This run uses the IHP SG13G2 PDK with a modified .lib file. The gates' delay, capacitance and power values were changed, so the results differ from those of the original IHP SG13G2. The other PDK files (.lef, .gds, wire RC) are unchanged.

<file path="src/rtl/track_sensor_conditioner_pkg.sv">
// Shared constants for the track sensor conditioner and the downstream controller FSM.
// Sensor bit i maps to S(i+1); widths derive from the default cycle counts.
package track_pkg;

  localparam int NUM_SENSORS = 5;

  localparam int S1_IDX = 0;
  localparam int S2_IDX = 1;
  localparam int S3_IDX = 2;
  localparam int S4_IDX = 3;
  localparam int S5_IDX = 4;

  localparam int DEBOUNCE_CYCLES_DEF = 16;
  localparam int STUCK_CYCLES_DEF    = 4096;

  // Counter width for a count that must reach n-1; never narrower than one bit.
  function automatic int cnt_width(input int n);
    return (n < 2) ? 1 : $clog2(n);
  endfunction

  localparam int DB_CNT_W    = cnt_width(DEBOUNCE_CYCLES_DEF);
  localparam int STUCK_CNT_W = $clog2(STUCK_CYCLES_DEF + 1);

  typedef logic [NUM_SENSORS-1:0] sensor_vec_t;

endpackage

</file>
<file path="src/rtl/track_sensor_conditioner_if.sv">
// Sensor-side bundle: raw inputs and clear in, conditioned levels, strobes and faults out.
interface track_sensor_conditioner_if #(
  parameter int N = track_pkg::NUM_SENSORS
);

  logic [N-1:0] raw_sensor;
  logic         stuck_clr;
  logic [N-1:0] sensor_level;
  logic [N-1:0] sensor_rise;
  logic [N-1:0] sensor_fall;
  logic [N-1:0] sensor_stuck;
  logic         fault_any;

  modport master (
    output raw_sensor,
    output stuck_clr,
    input  sensor_level,
    input  sensor_rise,
    input  sensor_fall,
    input  sensor_stuck,
    input  fault_any
  );

  modport slave (
    input  raw_sensor,
    input  stuck_clr,
    output sensor_level,
    output sensor_rise,
    output sensor_fall,
    output sensor_stuck,
    output fault_any
  );

endinterface

</file>
<file path="src/rtl/track_sensor_conditioner_debounce_ch.sv">
// One sensor channel: 2-flop synchroniser, stability-count debouncer,
// edge strobes and a saturating stuck-active detector with sticky flag.
module sensor_debounce_ch #(
  parameter int DEBOUNCE_CYCLES = track_pkg::DEBOUNCE_CYCLES_DEF,
  parameter int STUCK_CYCLES    = track_pkg::STUCK_CYCLES_DEF
) (
  input  logic Clock,
  input  logic reset,
  input  logic raw,
  input  logic stuck_clr,
  output logic level,
  output logic rise,
  output logic fall,
  output logic stuck
);
  import track_pkg::*;

  localparam int DB_W = cnt_width(DEBOUNCE_CYCLES);
  localparam int ST_W = $clog2(STUCK_CYCLES + 1);
  localparam logic [DB_W-1:0] DB_LAST = DB_W'(DEBOUNCE_CYCLES - 1);
  localparam logic [ST_W-1:0] ST_LAST = ST_W'(STUCK_CYCLES - 1);
  localparam logic [ST_W-1:0] ST_MAX  = ST_W'(STUCK_CYCLES);

  logic            sync1_reg, sync2_reg;
  logic [DB_W-1:0] db_cnt_reg, db_cnt_next;
  logic            level_reg, level_next;
  logic            rise_reg, rise_next;
  logic            fall_reg, fall_next;
  logic [ST_W-1:0] st_cnt_reg, st_cnt_next;
  logic            stuck_reg, stuck_next;

  always_comb begin
    db_cnt_next = db_cnt_reg;
    level_next  = level_reg;
    rise_next   = 1'b0;
    fall_next   = 1'b0;
    // Any sample agreeing with the accepted level restarts the stability count.
    if (sync2_reg == level_reg) begin
      db_cnt_next = '0;
    end else if (db_cnt_reg == DB_LAST) begin
      db_cnt_next = '0;
      level_next  = sync2_reg;
      rise_next   = sync2_reg;
      fall_next   = ~sync2_reg;
    end else begin
      db_cnt_next = db_cnt_reg + 1'b1;
    end
  end

  always_comb begin
    st_cnt_next = st_cnt_reg;
    stuck_next  = stuck_reg;
    // Clear takes priority over a coincident set so the counter restarts cleanly.
    if (stuck_clr) begin
      st_cnt_next = '0;
      stuck_next  = 1'b0;
    end else if (!level_reg) begin
      st_cnt_next = '0;
    end else begin
      if (st_cnt_reg != ST_MAX) st_cnt_next = st_cnt_reg + 1'b1;
      if (st_cnt_reg == ST_LAST) stuck_next = 1'b1;
    end
  end

  always_ff @(posedge Clock) begin
    if (!reset) begin
      sync1_reg  <= 1'b0;
      sync2_reg  <= 1'b0;
      db_cnt_reg <= '0;
      level_reg  <= 1'b0;
      rise_reg   <= 1'b0;
      fall_reg   <= 1'b0;
      st_cnt_reg <= '0;
      stuck_reg  <= 1'b0;
    end else begin
      sync1_reg  <= raw;
      sync2_reg  <= sync1_reg;
      db_cnt_reg <= db_cnt_next;
      level_reg  <= level_next;
      rise_reg   <= rise_next;
      fall_reg   <= fall_next;
      st_cnt_reg <= st_cnt_next;
      stuck_reg  <= stuck_next;
    end
  end

  assign level = level_reg;
  assign rise  = rise_reg;
  assign fall  = fall_reg;
  assign stuck = stuck_reg;

endmodule

</file>
<file path="src/rtl/track_sensor_conditioner.sv">
// Conditions the raw track sensors for the controller FSM: one debounce channel
// per sensor plus a registered summary fault.
module track_sensor_conditioner #(
  parameter int NUM_SENSORS     = track_pkg::NUM_SENSORS,
  parameter int DEBOUNCE_CYCLES = track_pkg::DEBOUNCE_CYCLES_DEF,
  parameter int STUCK_CYCLES    = track_pkg::STUCK_CYCLES_DEF
) (
  input logic Clock,
  input logic reset,
  track_sensor_conditioner_if.slave bus
);
  import track_pkg::*;

  logic [NUM_SENSORS-1:0] level_vec;
  logic [NUM_SENSORS-1:0] rise_vec;
  logic [NUM_SENSORS-1:0] fall_vec;
  logic [NUM_SENSORS-1:0] stuck_vec;
  logic                   fault_any_reg;

  genvar gi;
  generate
    for (gi = 0; gi < NUM_SENSORS; gi++) begin : g_ch
      sensor_debounce_ch #(
        .DEBOUNCE_CYCLES(DEBOUNCE_CYCLES),
        .STUCK_CYCLES   (STUCK_CYCLES)
      ) u_ch (
        .Clock    (Clock),
        .reset    (reset),
        .raw      (bus.raw_sensor[gi]),
        .stuck_clr(bus.stuck_clr),
        .level    (level_vec[gi]),
        .rise     (rise_vec[gi]),
        .fall     (fall_vec[gi]),
        .stuck    (stuck_vec[gi])
      );
    end
  endgenerate

  always_ff @(posedge Clock) begin
    if (!reset) fault_any_reg <= 1'b0;
    else        fault_any_reg <= |stuck_vec;
  end

  assign bus.sensor_level = level_vec;
  assign bus.sensor_rise  = rise_vec;
  assign bus.sensor_fall  = fall_vec;
  assign bus.sensor_stuck = stuck_vec;
  assign bus.fault_any    = fault_any_reg;

endmodule

</file>
<file path="src/flat_wrapper.sv">
// flat-port wrapper written by rule: the top's interface ports become plain ports
module track_sensor_conditioner_flat import track_pkg::*;
#(
  parameter int NUM_SENSORS     = track_pkg::NUM_SENSORS,
  parameter int DEBOUNCE_CYCLES = track_pkg::DEBOUNCE_CYCLES_DEF,
  parameter int STUCK_CYCLES    = track_pkg::STUCK_CYCLES_DEF
)
  (Clock, reset, bus_raw_sensor, bus_stuck_clr, bus_sensor_level, bus_sensor_rise, bus_sensor_fall, bus_sensor_stuck, bus_fault_any);
  track_sensor_conditioner_if #(.N(5)) bus_i ();
  input logic Clock;
  input logic reset;
  input wire logic [$bits(bus_i.raw_sensor)-1:0] bus_raw_sensor;
  input wire logic [$bits(bus_i.stuck_clr)-1:0] bus_stuck_clr;
  output wire logic [$bits(bus_i.sensor_level)-1:0] bus_sensor_level;
  output wire logic [$bits(bus_i.sensor_rise)-1:0] bus_sensor_rise;
  output wire logic [$bits(bus_i.sensor_fall)-1:0] bus_sensor_fall;
  output wire logic [$bits(bus_i.sensor_stuck)-1:0] bus_sensor_stuck;
  output wire logic [$bits(bus_i.fault_any)-1:0] bus_fault_any;
  assign bus_i.raw_sensor = bus_raw_sensor;
  assign bus_i.stuck_clr = bus_stuck_clr;
  assign bus_sensor_level = bus_i.sensor_level;
  assign bus_sensor_rise = bus_i.sensor_rise;
  assign bus_sensor_fall = bus_i.sensor_fall;
  assign bus_sensor_stuck = bus_i.sensor_stuck;
  assign bus_fault_any = bus_i.fault_any;
  track_sensor_conditioner #(.NUM_SENSORS(NUM_SENSORS), .DEBOUNCE_CYCLES(DEBOUNCE_CYCLES), .STUCK_CYCLES(STUCK_CYCLES)) u_core (.Clock(Clock), .reset(reset), .bus(bus_i));
endmodule
</file>
<file path="config.mk">
export PLATFORM = ihp-sg13g2
export DESIGN_NAME = track_sensor_conditioner_flat
export DESIGN_NICKNAME = d
export VERILOG_FILES = /design/src/rtl/track_sensor_conditioner_pkg.sv /design/src/rtl/track_sensor_conditioner_if.sv /design/src/rtl/track_sensor_conditioner_debounce_ch.sv /design/src/rtl/track_sensor_conditioner.sv /design/src/flat_wrapper.sv
export SDC_FILE = /design/constraint.sdc
export NUM_CORES = 1
export LEC_CHECK = 0
export BUFFER_PORTS_ARGS = -buffer_cell sg13g2_buf_2
export CAP_MARGIN = 20
export CORE_ASPECT_RATIO = 1.25
export CORE_MARGIN = 25
export CORE_UTILIZATION = 50
export DETAILED_ROUTE_END_ITERATION = 8
export GPL_TIMING_DRIVEN = 0
export LIB_FILES = /design/modified/sg13g2_stdcell_typ_1p20V_25C.lib
export PLACE_DENSITY = 0.7
export SYNTH_ARGS = -nofsm -noshare
export SYNTH_HDL_FRONTEND = slang
export SYNTH_HIERARCHICAL = 1
export SYNTH_SLANG_ARGS = --single-unit
</file>
<file path="constraint.sdc">
create_clock -name Clock -period 1.9 [get_ports Clock]
set_input_delay 0.38 -clock Clock [delete_from_list [all_inputs] [get_ports Clock]]
set_output_delay 0.38 -clock Clock [all_outputs]
set_load 0.02 [all_outputs]
</file>
<file path="ihp-sg13g2_excerpts/config.mk">
# From ihp-sg13g2/config.mk (excerpt)
# A value set with ?= is a default, which the design's own settings replace.
export DONT_USE_CELLS += \
sg13g2_lgcp_1 \
sg13g2_sighold \
sg13g2_slgcp_1 \
sg13g2_dfrbp_2
export CORE_MARGIN ?= 17.5
export PLACE_DENSITY ?= 0.65
export MIN_ROUTING_LAYER    ?= Metal2
export MAX_ROUTING_LAYER    ?= Metal5
</file>
<file path="ihp-sg13g2_excerpts/tech.lef">
# From ihp-sg13g2/lef/sg13g2_tech.lef (excerpt)
LAYER Metal2
  TYPE ROUTING ;
  DIRECTION VERTICAL ;
  PITCH 0.48 ;
  WIDTH 0.20 ;
END Metal2
LAYER Metal3
  TYPE ROUTING ;
  DIRECTION HORIZONTAL ;
  PITCH 0.42 ;
  WIDTH 0.20 ;
END Metal3
LAYER Metal4
  TYPE ROUTING ;
  DIRECTION VERTICAL ;
  PITCH 0.48 ;
  WIDTH 0.20 ;
END Metal4
LAYER Metal5
  TYPE ROUTING ;
  DIRECTION HORIZONTAL ;
  PITCH 0.42 ;
  WIDTH 0.20 ;
END Metal5
# From ihp-sg13g2/lef/sg13g2_stdcell.lef (excerpt)
SITE CoreSite
  CLASS CORE ;
  SIZE 0.48 BY 3.78 ;
END CoreSite
</file>
<file path="ihp-sg13g2_excerpts/setRC.tcl">
# From ihp-sg13g2/setRC.tcl (excerpt)
# Resistance in kohm and capacitance in pF, per um of wire. Final timing uses extracted values instead.
set_layer_rc -layer Metal2 -resistance 2.53519E-03 -capacitance 1.69121E-04
set_layer_rc -layer Metal3 -resistance 1.54329E-03 -capacitance 1.82832E-04
set_layer_rc -layer Metal4 -resistance 6.31424E-04 -capacitance 1.66454E-04
set_layer_rc -layer Metal5 -resistance 6.84051E-04 -capacitance 8.57431E-05
set_wire_rc -signal -resistance 2.07259E-03 -capacitance 1.73072E-04
set_wire_rc -clock -resistance 2.48603E-03 -capacitance 1.44812E-04
</file>
<file path="ihp-sg13g2_excerpts/modified/cells.lib">
/* Modified .lib (not the original IHP SG13G2 values) */
/* An excerpt, not the whole library; the values are the modified ones that the flow read. It holds,
   for a selection of cell families, the type with the most total area after synthesis of run 1. It
   also covers part of the worst setup path after synthesis of run 1. Delay tables are given for
   some arcs of that path, cut to the rows and columns near its slews and loads. Where several
   tables fit an arc's edges, the slowest sets its delay; tables that set no delay on this path are
   left out. Further tables are examples, with their first few index points only. Everything else is
   left out. */
/* /design/modified/sg13g2_stdcell_typ_1p20V_25C.lib (modified) */
library (sg13g2_stdcell_typ_1p20V_25C) {
  delay_model : table_lookup;
  capacitive_load_unit (1,pf);
  leakage_power_unit : "1pW";
  time_unit : "1ns";
  voltage_unit : "1V";
  nom_voltage : 1.2;
  power_lut_template (POWER_7x7ds1) {
    variable_1 : input_transition_time;
    variable_2 : total_output_net_capacitance;
  }
  lu_table_template (TIMING_DELAY_7x7ds1) {
    variable_1 : input_net_transition;
    variable_2 : total_output_net_capacitance;
  }
  power_lut_template (passive_POWER_7x1ds1) {
    variable_1 : input_transition_time;
  }
  cell (sg13g2_a21o_1) {
    area : 12.7008;
    cell_leakage_power : 243.776;
    pin (X) {
      direction : "output";
      function : "((A1*A2)+B1)";
      timing () {
        related_pin : "A1";
        timing_sense : positive_unate;
        timing_type : combinational;
        cell_rise (TIMING_DELAY_7x7ds1) {
          index_1 ("0.0186, 0.0966, 0.174");
          index_2 ("0.001, 0.0234, 0.039");
          values ( \
            "0.100961, 0.189325, 0.244341", \
            "0.145804, 0.234324, 0.289314", \
            "0.177584, 0.267508, 0.32254" \
          );
        }
      }
    }
    pin (A1) {
      direction : "input";
      capacitance : 0.00317957;
    }
    pin (A2) {
      direction : "input";
      capacitance : 0.00328459;
    }
    pin (B1) {
      direction : "input";
      capacitance : 0.00307901;
    }
  }
  cell (sg13g2_and2_1) {
    area : 9.072;
    cell_leakage_power : 211.919;
    pin (X) {
      direction : "output";
      function : "(A*B)";
      timing () {
        related_pin : "A";
        timing_sense : positive_unate;
        timing_type : combinational;
        cell_rise (TIMING_DELAY_7x7ds1) {
          index_1 ("0.0186, 0.0966, 0.174");
          index_2 ("0.001, 0.0234, 0.039");
          values ( \
            "0.0543639, 0.110767, 0.146604", \
            "0.0807595, 0.137961, 0.173735", \
            "0.098081, 0.15596, 0.191919" \
          );
        }
      }
    }
    pin (A) {
      direction : "input";
      capacitance : 0.00251713;
    }
    pin (B) {
      direction : "input";
      capacitance : 0.00251076;
    }
  }
  cell (sg13g2_buf_4) {
    area : 14.5152;
    cell_leakage_power : 303.619;
    pin (X) {
      direction : "output";
      function : "A";
      timing () {
        related_pin : "A";
        timing_sense : positive_unate;
        timing_type : combinational;
        cell_fall (TIMING_DELAY_7x7ds1) {
          index_1 ("0.0186, 0.0966");
          index_2 ("0.001, 0.0936");
          values ( \
            "0.0605713, 0.122847", \
            "0.0968497, 0.160103" \
          );
        }
      }
    }
    pin (A) {
      direction : "input";
      capacitance : 0.00370215;
    }
  }
  cell (sg13g2_dfrbpq_1) {
    area : 48.9888;
    cell_leakage_power : 755.564;
    pin (Q) {
      direction : "output";
      function : "IQ";
      timing () {
        related_pin : "CLK";
        timing_sense : non_unate;
        timing_type : rising_edge;
        cell_rise (TIMING_DELAY_7x7ds1) {
          index_1 ("0.0186, 0.0966, 0.174");
          index_2 ("0.001, 0.0234, 0.039");
          values ( \
            "0.175069, 0.248143, 0.296657", \
            "0.217149, 0.290866, 0.33951", \
            "0.245898, 0.31948, 0.368112" \
          );
        }
      }
    }
    pin (CLK) {
      direction : "input";
      capacitance : 0.00360058;
      internal_power () {
        rise_power (passive_POWER_7x1ds1) {
          index_1 ("0.0186, 0.0966, 0.174");
          values ( \
            "0.0135876, 0.0131124, 0.0131449" \
          );
        }
      }
    }
    pin (D) {
      direction : "input";
      capacitance : 0.00184551;
    }
    pin (RESET_B) {
      direction : "input";
      capacitance : 0.00661266;
    }
    ff (IQ,IQN) {
      clear : "RESET_B'";
      clocked_on : "CLK";
      next_state : "D";
    }
  }
  cell (sg13g2_inv_1) {
    area : 5.4432;
    cell_leakage_power : 59.223;
    pin (Y) {
      direction : "output";
      function : "!(A)";
      timing () {
        related_pin : "A";
        timing_sense : negative_unate;
        timing_type : combinational;
        cell_rise (TIMING_DELAY_7x7ds1) {
          index_1 ("0.0186, 0.0966");
          index_2 ("0.001, 0.0234, 0.039");
          values ( \
            "0.0176856, 0.0730113, 0.110198", \
            "0.0342567, 0.109546, 0.148214" \
          );
        }
      }
    }
    pin (A) {
      direction : "input";
      capacitance : 0.00278143;
    }
  }
  cell (sg13g2_nand2_1) {
    area : 7.2576;
    cell_leakage_power : 127.556;
    pin (Y) {
      direction : "output";
      function : "!(A*B)";
    }
    pin (A) {
      direction : "input";
      capacitance : 0.00291479;
    }
    pin (B) {
      direction : "input";
      capacitance : 0.0030079;
    }
  }
  cell (sg13g2_nand4_1) {
    area : 10.8864;
    pin (Y) {
      direction : "output";
      function : "!(A*B*C*D)";
      timing () {
        related_pin : "D";
        timing_sense : negative_unate;
        timing_type : combinational;
        cell_fall (TIMING_DELAY_7x7ds1) {
          index_1 ("0.0186, 0.0966, 0.174, 0.3294");
          index_2 ("0.001, 0.0234");
          values ( \
            "0.066365, 0.208712", \
            "0.0870352, 0.231988", \
            "0.1012, 0.250749", \
            "0.121992, 0.283212" \
          );
        }
      }
    }
    pin (A) {
      direction : "input";
      capacitance : 0.00289974;
    }
    pin (B) {
      direction : "input";
      capacitance : 0.00304044;
    }
    pin (C) {
      direction : "input";
      capacitance : 0.00305936;
    }
    pin (D) {
      direction : "input";
      capacitance : 0.00302933;
    }
  }
  cell (sg13g2_nor2_1) {
    area : 7.2576;
    cell_leakage_power : 96.1913;
    pin (Y) {
      direction : "output";
      function : "!(A+B)";
      timing () {
        related_pin : "B";
        timing_sense : negative_unate;
        timing_type : combinational;
        cell_rise (TIMING_DELAY_7x7ds1) {
          index_1 ("0.0186, 0.0966");
          index_2 ("0.001, 0.0234");
          values ( \
            "0.036507, 0.172921", \
            "0.0600678, 0.209284" \
          );
        }
      }
      internal_power () {
        related_pin : "B";
        rise_power (POWER_7x7ds1) {
          index_1 ("0.0186, 0.0966, 0.174");
          index_2 ("0.001, 0.0234, 0.039");
          values ( \
            "0.00257644, 0.00305833, 0.00306122", \
            "0.00248022, 0.00276618, 0.00280715", \
            "0.00265795, 0.00274067, 0.00276263" \
          );
        }
      }
    }
    pin (A) {
      direction : "input";
      capacitance : 0.00337515;
    }
    pin (B) {
      direction : "input";
      capacitance : 0.00324016;
    }
  }
  cell (sg13g2_o21ai_1) {
    area : 9.072;
    cell_leakage_power : 226.686;
    pin (Y) {
      direction : "output";
      function : "!((A1+A2)*B1)";
      timing () {
        related_pin : "A1";
        timing_sense : negative_unate;
        timing_type : combinational;
        cell_rise (TIMING_DELAY_7x7ds1) {
          index_1 ("0.0186, 0.0966, 0.174");
          index_2 ("0.001, 0.0234, 0.039");
          values ( \
            "0.0561469, 0.187847, 0.278027", \
            "0.0800926, 0.215067, 0.305484", \
            "0.0956626, 0.238363, 0.329111" \
          );
        }
      }
    }
    pin (A1) {
      direction : "input";
      capacitance : 0.00441673;
    }
    pin (A2) {
      direction : "input";
      capacitance : 0.00437619;
    }
    pin (B1) {
      direction : "input";
      capacitance : 0.00420462;
    }
  }
  cell (sg13g2_or4_1) {
    area : 14.5152;
    cell_leakage_power : 227.119;
    pin (X) {
      direction : "output";
      function : "(A+B+C+D)";
      timing () {
        related_pin : "B";
        timing_sense : positive_unate;
        timing_type : combinational;
        cell_fall (TIMING_DELAY_7x7ds1) {
          index_1 ("0.0186, 0.0966");
          index_2 ("0.001, 0.0234");
          values ( \
            "0.188578, 0.278988", \
            "0.216165, 0.306739" \
          );
        }
      }
    }
    pin (A) {
      direction : "input";
      capacitance : 0.00336421;
    }
    pin (B) {
      direction : "input";
      capacitance : 0.0032463;
    }
    pin (C) {
      direction : "input";
      capacitance : 0.00320371;
    }
    pin (D) {
      direction : "input";
      capacitance : 0.00309698;
    }
  }
  cell (sg13g2_tiehi) {
    area : 7.2576;
    cell_leakage_power : 68.518;
    pin (L_HI) {
      direction : "output";
      function : "1";
    }
  }
  cell (sg13g2_xnor2_1) {
    area : 14.5152;
    cell_leakage_power : 227.877;
    pin (Y) {
      direction : "output";
      function : "!(A^B)";
      internal_power () {
        related_pin : "B";
        rise_power (POWER_7x7ds1) {
          index_1 ("0.0186, 0.0966");
          index_2 ("0.001, 0.0234");
          values ( \
            "0.00652282, 0.00649571", \
            "0.00624633, 0.0063756" \
          );
        }
      }
    }
    pin (A) {
      direction : "input";
      capacitance : 0.0081516;
    }
    pin (B) {
      direction : "input";
      capacitance : 0.00737805;
    }
  }
  cell (sg13g2_xor2_1) {
    area : 14.5152;
    pin (X) {
      direction : "output";
      function : "(A^B)";
      timing () {
        related_pin : "B";
        timing_sense : positive_unate;
        timing_type : combinational;
        when : "!A";
        cell_fall (TIMING_DELAY_7x7ds1) {
          index_1 ("0.0186, 0.0966");
          index_2 ("0.001, 0.0234");
          values ( \
            "0.0833934, 0.146132", \
            "0.115543, 0.17977" \
          );
        }
      }
    }
    pin (A) {
      direction : "input";
      capacitance : 0.00833064;
    }
    pin (B) {
      direction : "input";
      capacitance : 0.00744663;
    }
  }
}
</file>
(results with the modified .lib)
**Word-level counts from Yosys, hierarchy flattened**

Cells that the tools add are included.

- Add/sub/neg operators: 10
- Equality and inequality tests: 20
- Bitwise operators: 21
- Reductions and logical operators: 27

Operators with widths:

| kind | count |
|---|---|
| 13-bit by 1-bit adder with 13-bit output (second input constant) | 5 |
| 13-bit by 12-bit == test with 1-bit output (second input constant) | 5 |
| 13-bit != test (second input constant) | 5 |
| 3-bit OR reduction | 15 |
| 1-bit inverter | 21 |
| 4-bit by 1-bit adder with 4-bit output (second input constant) | 5 |
| 4-bit == test (second input constant) | 5 |
| 2-bit AND reduction | 10 |
| 1-bit == test | 5 |
| 5-bit OR reduction | 1 |
| 2-bit OR reduction | 1 |

- Register bits after elaboration: 116
- Input port bits: 8
- Output and inout bits: 21
- Logic and storage cells: 119

**Logic depth before layout (Yosys ltp)**

Gate-level depths: netlist of run 1.

- Word-level depth: 3
- Gate-level depth with buffers: 5
- Depth with buffers taken out: 4

**Hierarchy**

Netlist of run 1, hierarchy kept.

By module, submodules not included:

| module | times used | cells each | area an instance (um^2) | seq. area each (um^2) |
|---|---|---|---|---|
| sensor_debounce_ch | 5 | 101 | 1894.2 | 1126.7 |
| track_sensor_conditioner | 1 | 6 | 98.0 | 49.0 |

**Least setup slack after synthesis of run 1**

OpenSTA, ideal clock, no wires.

- Path kind: flip-flop to flip-flop
- From: register u_core.g_ch[0].u_ch.st_cnt_reg[0]
- To: register u_core.g_ch[0].u_ch.st_cnt_reg[11]
- Setup time: 139 ps
- Arrival time: 856 ps
- Required time: 1761 ps
- Setup slack: 905 ps
- Stages on the path, launching flop included: 6
- Buffers on the path: 1
- Clock period less this slack: 995 ps
- Cells stage by stage: dfrbpq_1 nand4_1 buf_4 or4_1 xor2_1 nor2_1

- Cells in the longest elaborated chain, start to end: 1
- Elaborated cells between the ends (all ways): 2
- Those cells by class: add/sub: 1; eq/ne: 1

RTL lines:

| what | RTL line | source |
|---|---|---|
| start, declared | track_sensor_conditioner_debounce_ch.sv:29 | `logic [ST_W-1:0] st_cnt_reg, st_cnt_next;` |
| start signal, assigned | track_sensor_conditioner_debounce_ch.sv:82 | `st_cnt_reg <= st_cnt_next;` |
| 13-bit by 1-bit adder with 13-bit output / 13-bit != test (equally long branches) | track_sensor_conditioner_debounce_ch.sv:60 | `if (st_cnt_reg != ST_MAX) st_cnt_next = st_cnt_reg + 1'b1;` |

Parallel ways exist; a longest one is shown, timed or not.
A chain may end at the register's enable or synchronous reset.

**Final worst setup path of run 1**

- From: input reset
- To: register u_core.g_ch[0].u_ch.st_cnt_reg[8]

- Cells in the longest elaborated chain, start to end: 2

RTL lines:

| what | RTL line | source |
|---|---|---|
| start, declared | flat_wrapper.sv:11 | `input logic reset;` |
| 1-bit inverter (no source line) | n/a |  |
| 3-bit OR reduction (no source line) | n/a |  |

No other way between the ends.

**Cells and area after synthesis of run 1, for the excerpt's cell types**

Instances and area:

| library cell | count | area (um^2) |
|---|---|---|
| dfrbpq_1 | 116 | 5682.7 |
| nor2_1 | 95 | 689.5 |
| xnor2_1 | 45 | 653.2 |
| xor2_1 | 35 | 508.0 |
| nand2_1 | 50 | 362.9 |
| nand4_1 | 20 | 217.7 |
| or4_1 | 10 | 145.2 |
| and2_1 | 15 | 136.1 |
| inv_1 | 22 | 119.8 |
| o21ai_1 | 10 | 90.7 |
| buf_4 | 5 | 72.6 |
| a21o_1 | 5 | 63.5 |
| tiehi | 6 | 43.5 |
| types not in the excerpt (9) | 77 | 783.8 |
| all cells | 511 | 9569.1 |

**Worst setup path after synthesis of run 1, arc by arc**

OpenSTA, ideal clock, no wires.

- Path kind: flip-flop to flip-flop
- Clock arrival at the launching flip-flop: 0.0000 ns

Arcs:

| library cell | arc | transitions | input transition (ns) | load capacitance (pF) | cell delay (ns) | output arrival (ns) |
|---|---|---|---|---|---|---|
| dfrbpq_1 | CLK->Q | rise->rise | 0.0000 | 0.0259 | 0.2458 | 0.2458 |
| nand4_1 | D->Y | rise->fall | 0.1268 | 0.0036 | 0.1092 | 0.3550 |
| buf_4 | A->X | fall->fall | 0.0724 | 0.0235 | 0.1009 | 0.4559 |
| or4_1 | B->X | fall->fall | 0.0333 | 0.0116 | 0.2367 | 0.6926 |
| xor2_1 | B->X | fall->fall | 0.0727 | 0.0032 | 0.1118 | 0.8044 |
| nor2_1 | B->Y | fall->rise | 0.0507 | 0.0018 | 0.0514 | 0.8559 |

- Arrival time: 0.8559 ns
- Required time: 1.7611 ns
- Setup slack: 0.9052 ns

(results with the modified .lib)
==> results of run 1 <==
==> layout make-up <==
class,instances,area [um2]
multi-input combinational,357,3610
clock buffer,61,1680
inverter,22,120
buffer,10,109
timing repair buffer,37,319
tie,116,842
fill,875,6210
sequential,116,5680
==> routing by layer <==
layer   routed length, um  track usage, %  part of all wire [%]
Metal2               8160            14.6                    60
Metal3               5340            7.88                    39
Metal4                 42               0                  0.31
Metal5                  7               0                 0.052
==> per-stage QoR <==
stage	setup WS, ps	area (um2)	total power, uW	std cells
after floorplan	905	10400	4170	621
after global placement	527	10600	4180	649
after detailed placement	260	10700	4180	658
after CTS	626	12400	7650	719
after global routing	500	12400	7790	719
final	649	12400	7610	719
==> how the worst min path moves through the flow <==
| stage | startpoint | endpoint | cells past startpoint |
|---|---|---|---|
| 6_report | bus_raw_sensor[3] | u_core/g_ch[3].u_ch/sync1_reg | 2 |
| 3_3_place_gp | u_core/g_ch[1].u_ch/sync1_reg | u_core/g_ch[1].u_ch/sync2_reg | 1 |
| 3_5_place_dp | u_core/g_ch[2].u_ch/sync1_reg | u_core/g_ch[2].u_ch/sync2_reg | 1 |
| 4_1_cts | bus_raw_sensor[3] | u_core/g_ch[3].u_ch/sync1_reg | 2 |
| 5_1_grt | bus_raw_sensor[4] | u_core/g_ch[4].u_ch/sync1_reg | 2 |
| 2_1_floorplan | u_core/g_ch[0].u_ch/sync1_reg | u_core/g_ch[0].u_ch/sync2_reg | 1 |
==> logic make-up after synthesis <==
family                    synth area share, %
other                                   0.455
xor gates and xnor gates                 12.1
and+or+nand+nor                          23.9
DFF                                      59.4
buffers and inverters                    2.39
AOI/OAI and AO/OA                        1.71
==> report_power, final <==
part / internal [uW] / switching, uW / total, uW
clock: 2420 / 1030 / 3450
combinational: 12.6 / 50.7 / 63.4
sequential: 4090 / 5.77 / 4090
total: 6520 / 1090 / 7610
==> layout by cell type (no fill, tap or decap) <==
cell,synthesis,layout
buf_16,0,16
nor4_1,10,10
or4_2,5,5
o21ai_1,10,10
buf_4,5,17
dfrbpq_1,116,116
buf_2,0,28
nand2_1,50,50
and4_1,5,5
nor2b_1,5,5
buf_1,5,14
buf_8,0,33
nor3_1,30,30
and2_1,15,15
nor2_1,95,95
a21oi_1,1,1
xnor2_1,45,45
xor2_1,35,35
tiehi,6,116
inv_1,22,22
a21o_1,5,5
nor4_2,1,1
nand3_1,15,15
or4_1,10,10
nand4_1,20,20
==> worst max-delay path: cells and delay by family <==
| kind | cells | cell delay [ps] |
|---|---|---|
| buffers and inverters | 5 | 710 |
| AND/OR/NAND/NOR | 3 | 380 |
==> impl_metrics.csv, run 1 <==
group,metric,value,unit
worst_setup_path,r2r-start,"u_core/g_ch[0].u_ch/st_cnt_reg[0]",
synth,ys_ff_latch,116,
route,avgRoutedWirePerCell,18.8,um
placed_design,hpwl,9.73,mm
worst_setup_path,critical_path.endpoint,"u_core/g_ch[0].u_ch/st_cnt_reg[8]",
cells_and_area,largest_reg_flops,65,
route,drc,0,
clock_network,holdBufCountCts,0,
route,wl,13.5,mm
worst_setup_path,crit_slowest_cell,"buf_1",
placed_design,gp_congestion,0.482,
worst_setup_path,worstRegToRegCells,5,
clock_network,path_clk_slew,20,ps
status,violations,"max-fanout violations",
sta,slew_violations,0,
sta,fmax,0.799,GHz
synth,synth_top_area_share,59.4,%
pwr,leakage,0.559,uW
synth,syn_area_per_cell,18.7,um2
worst_setup_path,cp_data_required_time,2110,ps
pwr,power_density,615,mW/mm2
global_routing,grt_pass1_wl,23.0,mm
job,maxCapViolCount,0,
synth,syn_area,0.00957,mm2
floorplanning,start_util,51.5,%
worst_setup_path,path_common_cell,"buf_1",
clock_network,cts_setup_buffers,0,
worst_setup_path,critPathLaunchType,"input port",
sta,worst_pin_slew,225,ps
floorplanning,fp.dieW,174,um
worst_setup_path,startpoint,"reset",
clock_network,cts_root_buf,"buf_8",
sta,fin_crit,1250,ps
cells_and_area,syn2layout_area_growth,29.2,%
clock_network,cts_sinks,116,
clock_network,cts_inserted_buffers,49,
synth,yosys.area.top_type,"dfrbpq_1",
clock_network,htree_levels,5,
synth,synth.distinct_cells,22,
route,drtPass1Iterations,4,
floorplanning,core_area,0.0186,mm2
clock_network,clk_latency,350,ps
worst_setup_path,critPathMaxStageDelay,190,ps
global_routing,grt_usage,5.43,%
pwr,vdd_ir_drop_max,12.9,mV
synth,yosysMostFrequentCell,"dfrbpq_1",
cells_and_area,final_nets,717,
synth,netlist_top_cells_count,"116 x dfrbpq_1, 95 x nor2_1, 50 x nand2_1, 45 x xnor2_1, 35 x xor2_1",
sta,finalClockSkew,12.4,ps
clock_network,cts_resized,0,
cells_and_area,drive_above_1_share,13.9,%
sta,timing.hold.ws,177,ps
route,via_count,3655,
status,status,"complete, but fails checks",
global_routing,grt_remaining_overflow,0,
worst_setup_path,crit_type,"in -> reg",
global_routing,grt_max_degree,17,
synth,ys.warnings.count,9,
sta,finalHoldViolCount,0,
worst_setup_path,path_cells,"buf_2, buf_1, buf_1, nor2b_1, nand2_1, buf_1, buf_1, nor2_1",
sta,fin_tns_setup,0,ps
floorplanning,rows,40,
placed_design,portBuffers,28,
floorplanning,taps,0,
sta,rsz0062_at_grt,"no",
cells_and_area,final_util,66.6,%
synth,syn_inst,511,
route,drt_iter0_markers,174,
floorplanning,ios,29,
synth,seq_area_frac_synth,59.4,%
synth,yosys_most_used_dff,"dfrbpq_1",
synth,synth.area.top_cells,"dfrbpq_1 59%, nor2_1 7.2%, xnor2_1 6.8%",
floorplanning,die_h,205,um
cells_and_area,n_antenna_cell,0,
global_routing,grt_pass1_vias,3900,
clock_network,cts_tree,"done",
route,ant_nets,0,
sta,slew_headroom,91.0,%
global_routing,antenna_found_initial,0,
worst_setup_path,cp_max_fo,8,
min_path,hold_path.class,"in -> reg",
worst_setup_path,cp.arrival,1460,ps
route,vias_per_cell,5.08,
worst_setup_path,endpoint_kind,"flip-flop",
sta,setup_viol,0,
sta,drv_fanout,1,
worst_setup_path,r2r-end,"u_core/g_ch[0].u_ch/st_cnt_reg[11]",
floorplanning,design.die.area,0.0356,mm2
worst_setup_path,ff2ff_setup_slack,790,ps
clock_network,cts_buffer_depth,3,
sta,period_share,65.8,%
No activity file was read; power rests on OpenSTA's default activity.
==> run 2: changes to the inputs <==
ABC_AREA = 1   (was unset)
PLACE_DENSITY = 0.73   (was 0.7)
clock period = 1.1 ns   (was 1.9 ns; I/O delays follow)
(results with the modified .lib)
==> run 2 against run 1 <==
The run still ends with max-fanout violations unresolved. Die area grew 2.0%. Count of clock-buffer cells in the layout is the same. Critical path type is now reg -> reg. Routed wire length grew 13%. Clock skew shrank 4.6 ps. Non-clock buffer count grew 9. Worst setup slack lost 580 ps. Final area grew 3.6%. Via count grew 22%.
==> impl_metrics.csv, run 2 <==
group,metric,value,unit
cells_and_area,final_common_cell,"inv_1",
floorplanning,design.die.area,0.0363,mm2
worst_setup_path,r2r-end,"u_core/g_ch[4].u_ch/st_cnt_reg[12]",
worst_setup_path,endpoint_kind,"flip-flop",
clock_network,clk_latency,350,ps
worst_setup_path,path_cells,"nand3_1, inv_2, nand4_1, inv_2, nand3_1, nand2_1, nor2b_2",
global_routing,antenna_found_initial,0,
worst_setup_path,crit_family,"simple AND/OR/NAND/NOR gates",
cells_and_area,fill_cells,986,
clock_network,cts_tree,"done",
synth,syn_inst,653,
min_path,hold_end,"u_core/g_ch[1].u_ch/stuck",
synth,ys.warnings.count,9,
cells_and_area,n_antenna_cell,0,
route,drc,0,
route,wl_metal4,699,um
route,wl_metal3,5.78,mm
synth,synth.distinct_cells,19,
sta,finalHoldViolCount,0,
sta,worst_pin_slew,298,ps
floorplanning,ios,29,
placed_design,dp_slack,-643,ps
synth,netlist_top_cells_count,"153 x inv_1, 116 x dfrbpq_1, 111 x nand2_1, 60 x nand3_1, 39 x nand2b_1",
sta,fin_crit,1030,ps
worst_setup_path,path_depth,7,
status,violations,"max-fanout violations",
sta,finalClockSkew,7.76,ps
global_routing,grt_pass1_vias,4335,
worst_setup_path,r2r-start,"u_core/g_ch[4].u_ch/st_cnt_reg[0]",
clock_network,htree_levels,5,
status,status,"complete, but fails checks",
worst_setup_path,crit_slowest_cell,"dfrbpq_1",
route,wl_metal2,8.76,mm
cells_and_area,final_cell_mix,"153 x inv_1, 116 x tiehi, 115 x dfrbpq_1, 111 x nand2_1, 60 x nand3_1",
cells_and_area,multi_input_area,0.00317,mm2
worst_setup_path,cp_data_required_time,1320,ps
placed_design,gp_congestion,0.488,
route,wl,15.2,mm
route,drt_iter0_markers,171,
sta,fmax,0.966,GHz
cells_and_area,syn2layout_area_growth,30.3,%
synth,yosys_most_used_dff,"dfrbpq_1",
synth,yosys.area.top_type,"dfrbpq_1",
worst_setup_path,cp_max_fo,5,
global_routing,grt_pass1_wl,25.4,mm
clock_network,path_clk_slew,20,ps
worst_setup_path,ff2ff_setup_slack,70,ps
min_path,hold_path.class,"in -> reg",
synth,ys_ff_latch,116,
global_routing,grt_remaining_overflow,0,
floorplanning,die_h,207,um
floorplanning,fp.dieW,175,um
worst_setup_path,cp.arrival,1250,ps
worst_setup_path,worstRegToRegCells,7,
clock_network,cts_buffer_depth,3,
route,drtPass1Iterations,4,
clock_network,cts_inserted_buffers,49,
worst_setup_path,critPathMaxStageDelay,230,ps
sta,setup_viol,0,
floorplanning,core_area,0.0193,mm2
sta,drv_fanout,1,
job,maxCapViolCount,0,
sta,slew_violations,0,
clock_network,cts_sinks,116,
floorplanning,taps,0,
synth,synth_top_area_share,57.8,%
route,ant_nets,0,
min_path,hp-start,"reset",
pwr,vdd_ir_drop_max,11.0,mV
sta,timing.hold.ws,85.5,ps
sta,layout_setup_ws,65.2,ps
route,vias_per_cell,5.10,
global_routing,grt_max_degree,17,
sta,period_share,94.1,%
synth,synth.area.top_cells,"dfrbpq_1 58%, inv_1 8.5%, nand2_1 8.2%",
worst_setup_path,path_buf_inv,2,
synth,seq_area_frac_synth,57.8,%
cells_and_area,final_nets,874,
synth,syn_area,0.00983,mm2
pwr,power_density,1030,mW/mm2
synth,syn_area_per_cell,15.1,um2
min_path,min_path_cells,3,
pwr,leakage,0.575,uW
floorplanning,start_util,50.8,%
sta,slew_headroom,88.1,%
placed_design,portBuffers,28,
synth,yosysMostFrequentCell,"inv_1",
cells_and_area,drive_above_1_share,13.2,%
floorplanning,rows,41,
worst_setup_path,critPathLaunchType,"flip-flop",
global_routing,grt_usage,5.94,%
cells_and_area,register_area,0.00568,mm2
worst_setup_path,crit_type,"reg -> reg",
clock_network,cts_root_buf,"buf_8",
cells_and_area,largest_reg_flops,65,
route,via_count,4466,
route,avgRoutedWirePerCell,17.4,um
placed_design,hpwl,11.0,mm
sta,fin_tns_setup,0,ps
run 2: cell types whose count changed after synthesis, sizes merged, moves of 6 or more:
cell,delta
xnor2,-45
buf,-6
o21ai,+16
nand3b,+10
nand3,+45
xor2,-35
or4,-15
nand2,+61
and2,-15
nor2,-62
inv,+141
a21oi,+8
nor2b,+6
nand2b,+39
run 2: worst register-to-register path, stage by stage (launching register included):
cell	delay, ps
dfrbpq_1	230
nand3_1	120
inv_2	60
nand4_1	190
inv_2	80
nand3_1	90
nand2_1	40
nor2b_2	100
run 2: worst max path at each step:
stage                                            startpoint                            endpoint  slack [ps]
after CTS                         u_core/g_ch[0].u_ch/level   u_core/g_ch[0].u_ch/st_cnt_reg[7]          20
after global routing      u_core/g_ch[4].u_ch/st_cnt_reg[0]  u_core/g_ch[4].u_ch/st_cnt_reg[12]          -7
final                     u_core/g_ch[4].u_ch/st_cnt_reg[0]  u_core/g_ch[4].u_ch/st_cnt_reg[12]          70
after global placement                                reset   u_core/g_ch[4].u_ch/st_cnt_reg[8]        -190
after detailed placement                              reset   u_core/g_ch[4].u_ch/st_cnt_reg[8]        -640
after floorplan           u_core/g_ch[0].u_ch/st_cnt_reg[0]  u_core/g_ch[0].u_ch/st_cnt_reg[12]         220
run 2: metal layers:
layer / part of all wire [%] / GRT usage [%]
Metal2: 57 / 16.4
Metal3: 38 / 8.22
Metal4: 4.6 / 0.137
Metal5: 0 / 0
run 2: cells by family (layout without fill, tap and decap cells):
kind of cell	after synthesis	in the layout	synth area share, %
compound gates	35	35	3.23
buf+inv	167	280	9.50
flops	116	116	57.8
other cells	6	116	0.443
simple gates	329	329	29.0
run 2: layout make-up:
class | instances | share of cell area, %
Multi-Input combinational cell | 364 | 24.8
Sequential cell | 116 | 44.4
Timing Repair Buffer | 52 | 3.91
Tie cell | 116 | 6.57
Clock buffer | 61 | 13.1
Buffer | 4 | 0.227
Inverter | 163 | 7.07
run 2: stage by stage:
stage | power, uW | instance area, um2 | cells | utilization [%]
final | 13100 | 12800 | 876 | 66.2
after global routing | 13500 | 12800 | 876 | 66.2
after CTS | 13200 | 12700 | 866 | 65.8
after detailed placement | 7230 | 11000 | 801 | 56.7
after global placement | 7230 | 10900 | 791 | 56.3
after floorplan | 7200 | 10600 | 763 | -
run 2: where the power goes:
group,switching (uW),internal [uW]
Sequential,9.26,7060
Combinational,96.1,31.3
Clock,1780,4170
run 2: timing repair:
| item | 4_1_cts | 5_1_grt |
|---|---|---|
| hold buffers | 5 | 0 |
| setup buffers | 0 | 10 |
| pin swaps | 0 | 3 |
| gates resized for setup | 7 | 5 |
| gates cloned | 0 | 0 |
| setup endpoints to repair | 31 | 28 |
| endpoints found under the hold margin | 5 | 0 |
==> run 3: changes to the inputs <==
GPL_TIMING_DRIVEN = unset   (was 0)
TNS_END_PERCENT = 1   (was unset)
(results with the modified .lib)
==> run 3 against run 2 <==
The run still ends with max-fanout violations unresolved. Fmax up 3.7%. Clock power about the same. Worst setup slack better by 37 ps. Sequential share of layout area about the same. Final area about the same. Count of clock-buffer cells in the layout unchanged. Cell count up 0.11%. Power about the same. Die area unchanged. Non-clock buffer count up 1. Clock skew down 4.5 ps.
==> impl_metrics.csv, run 3 (synthesis gave the netlist of run 2 again) <==
group,metric,value,unit
placed_design,dp_slack,66.3,ps
route,drc,0,
worst_setup_path,r2r-end,"u_core/g_ch[2].u_ch/st_cnt_reg[12]",
route,wl_metal2,8.56,mm
worst_setup_path,path_buf_inv,1,
sta,finalHoldViolCount,0,
worst_setup_path,endpoint_kind,"primary output",
clock_network,htree_levels,5,
sta,period_share,90.7,%
global_routing,grt_pass1_wl,25.4,mm
cells_and_area,final_nets,875,
route,via_count,4429,
worst_setup_path,startpoint,"u_core/g_ch[3].u_ch/level",
floorplanning,core_area,0.0193,mm2
sta,layout_setup_ws,102,ps
worst_setup_path,crit_type,"reg -> out",
sta,timing.hold.ws,15.8,ps
sta,rsz0062_at_grt,"no",
placed_design,dp_cells,811,
worst_setup_path,cp.arrival,780,ps
cells_and_area,drive_above_1_share,12.9,%
min_path,min_path_cells,3,
clock_network,cts_sinks,116,
floorplanning,ios,29,
job,maxCapViolCount,0,
worst_setup_path,crit_family,"flip-flops",
worst_setup_path,r2r-start,"u_core/g_ch[2].u_ch/st_cnt_reg[7]",
route,wl,14.9,mm
route,drtPass1Iterations,4,
worst_setup_path,cp_data_required_time,880,ps
clock_network,cts_buffer_depth,3,
route,vias_per_cell,5.05,
cells_and_area,final_common_cell,"inv_1",
pwr,leakage,0.584,uW
cells_and_area,largest_reg_flops,65,
sta,fin_tns_setup,0,ps
route,avgRoutedWirePerCell,17.0,um
route,top_layer_used,"Metal4",
worst_setup_path,worstRegToRegCells,5,
placed_design,portBuffers,28,
sta,finalClockSkew,3.21,ps
cells_and_area,final_cell_mix,"153 x inv_1, 116 x dfrbpq_1, 116 x tiehi, 111 x nand2_1, 60 x nand3_1",
status,violations,"max-fanout violations",
cells_and_area,n_antenna_cell,0,
worst_setup_path,path_cells,"buf_2",
sta,worst_pin_slew,300,ps
sta,setup_viol,0,
min_path,hp-start,"bus_raw_sensor[4]",
global_routing,grt_max_degree,17,
clock_network,clk_latency,350,ps
worst_setup_path,critPathLaunchType,"flip-flop",
route,ant_nets,0,
global_routing,grt_remaining_overflow,0,
cells_and_area,fin_cells,877,
worst_setup_path,path_depth,1,
global_routing,grt_pass1_vias,4442,
cells_and_area,final_util,66.2,%
pwr,vdd_ir_drop_max,16.1,mV
worst_setup_path,critPathMaxStageDelay,280,ps
clock_network,cts_root_buf,"buf_8",
floorplanning,rows,41,
sta,fin_crit,998,ps
clock_network,cts_inserted_buffers,49,
clock_network,path_clk_slew,20,ps
floorplanning,taps,0,
cells_and_area,syn2layout_area_growth,30.3,%
placed_design,gp_congestion,0.486,
route,wl_metal3,5.70,mm
sta,fmax,1.00,GHz
floorplanning,fp.dieW,175,um
min_path,hold_path.class,"in -> reg",
placed_design,hpwl,11.0,mm
worst_setup_path,crit_slowest_cell,"dfrbpq_1",
clock_network,cts_tree,"done",
route,drt_iter0_markers,171,
status,status,"complete, but fails checks",
global_routing,grt_usage,5.91,%
sta,slew_headroom,88.1,%
route,wl_metal4,631,um
min_path,hold_end,"u_core/g_ch[4].u_ch/sync1_reg",
sta,drv_fanout,1,
floorplanning,start_util,50.8,%
sta,slew_violations,0,
global_routing,antenna_found_initial,0,
worst_setup_path,cp_max_fo,6,
floorplanning,die_h,207,um
floorplanning,design.die.area,0.0363,mm2
worst_setup_path,ff2ff_setup_slack,110,ps
pwr,power_density,1030,mW/mm2
-- run 3: through the flow --
step                      instance area (um2)  total power [uW]
after CTS                               12800             13200
after global placement                  11100              7230
final                                   12800             13100
after floorplan                         10600              7200
after detailed placement                11100              7230
after global routing                    12800             13500
-- run 3: worst max-delay path by stage --
| stage | to | slack (ps) |
|---|---|---|
| 4_1_cts | bus_sensor_level[2] | 20 |
| 5_1_grt | u_core/g_ch[4].u_ch/st_cnt_reg[7] | 3 |
| 3_5_place_dp | u_core/g_ch[3].u_ch/st_cnt_reg[7] | 70 |
| 6_report | bus_sensor_level[3] | 100 |
| 2_1_floorplan | u_core/g_ch[0].u_ch/st_cnt_reg[12] | 220 |
| 3_3_place_gp | u_core/g_ch[3].u_ch/st_cnt_reg[10] | 80 |
-- run 3: metal layers --
layer	track usage [%]	up-vias
Metal1	-	2454
Metal2	16.3	1862
Metal3	8.21	113
Metal4	0.162	0
Metal5	0	-
-- run 3: where the power goes --
group | switching [uW] | internal (uW)
sequential | 9.35 | 7060
combinational | 93.7 | 28.4
clock | 1770 | 4180
total | 1870 | 11300
-- run 3: final cells by class --
type                            count  area, um2
Timing Repair Buffer               57        528
Fill cell                         951       6530
Clock buffer                       61       1680
Tie cell                          116        842
Multi-Input combinational cell    364       3170
Inverter                          163        905
Sequential cell                   116       5680
-- run 3: repair_timing --
| action | in CTS | in global routing |
|---|---|---|
| resized for setup | 0 | 2 |
| endpoints found under the setup margin | 0 | 6 |
| hold buffers | 4 | 0 |
| endpoints found under the hold margin | 4 | 0 |
| setup buffers | 0 | 1 |
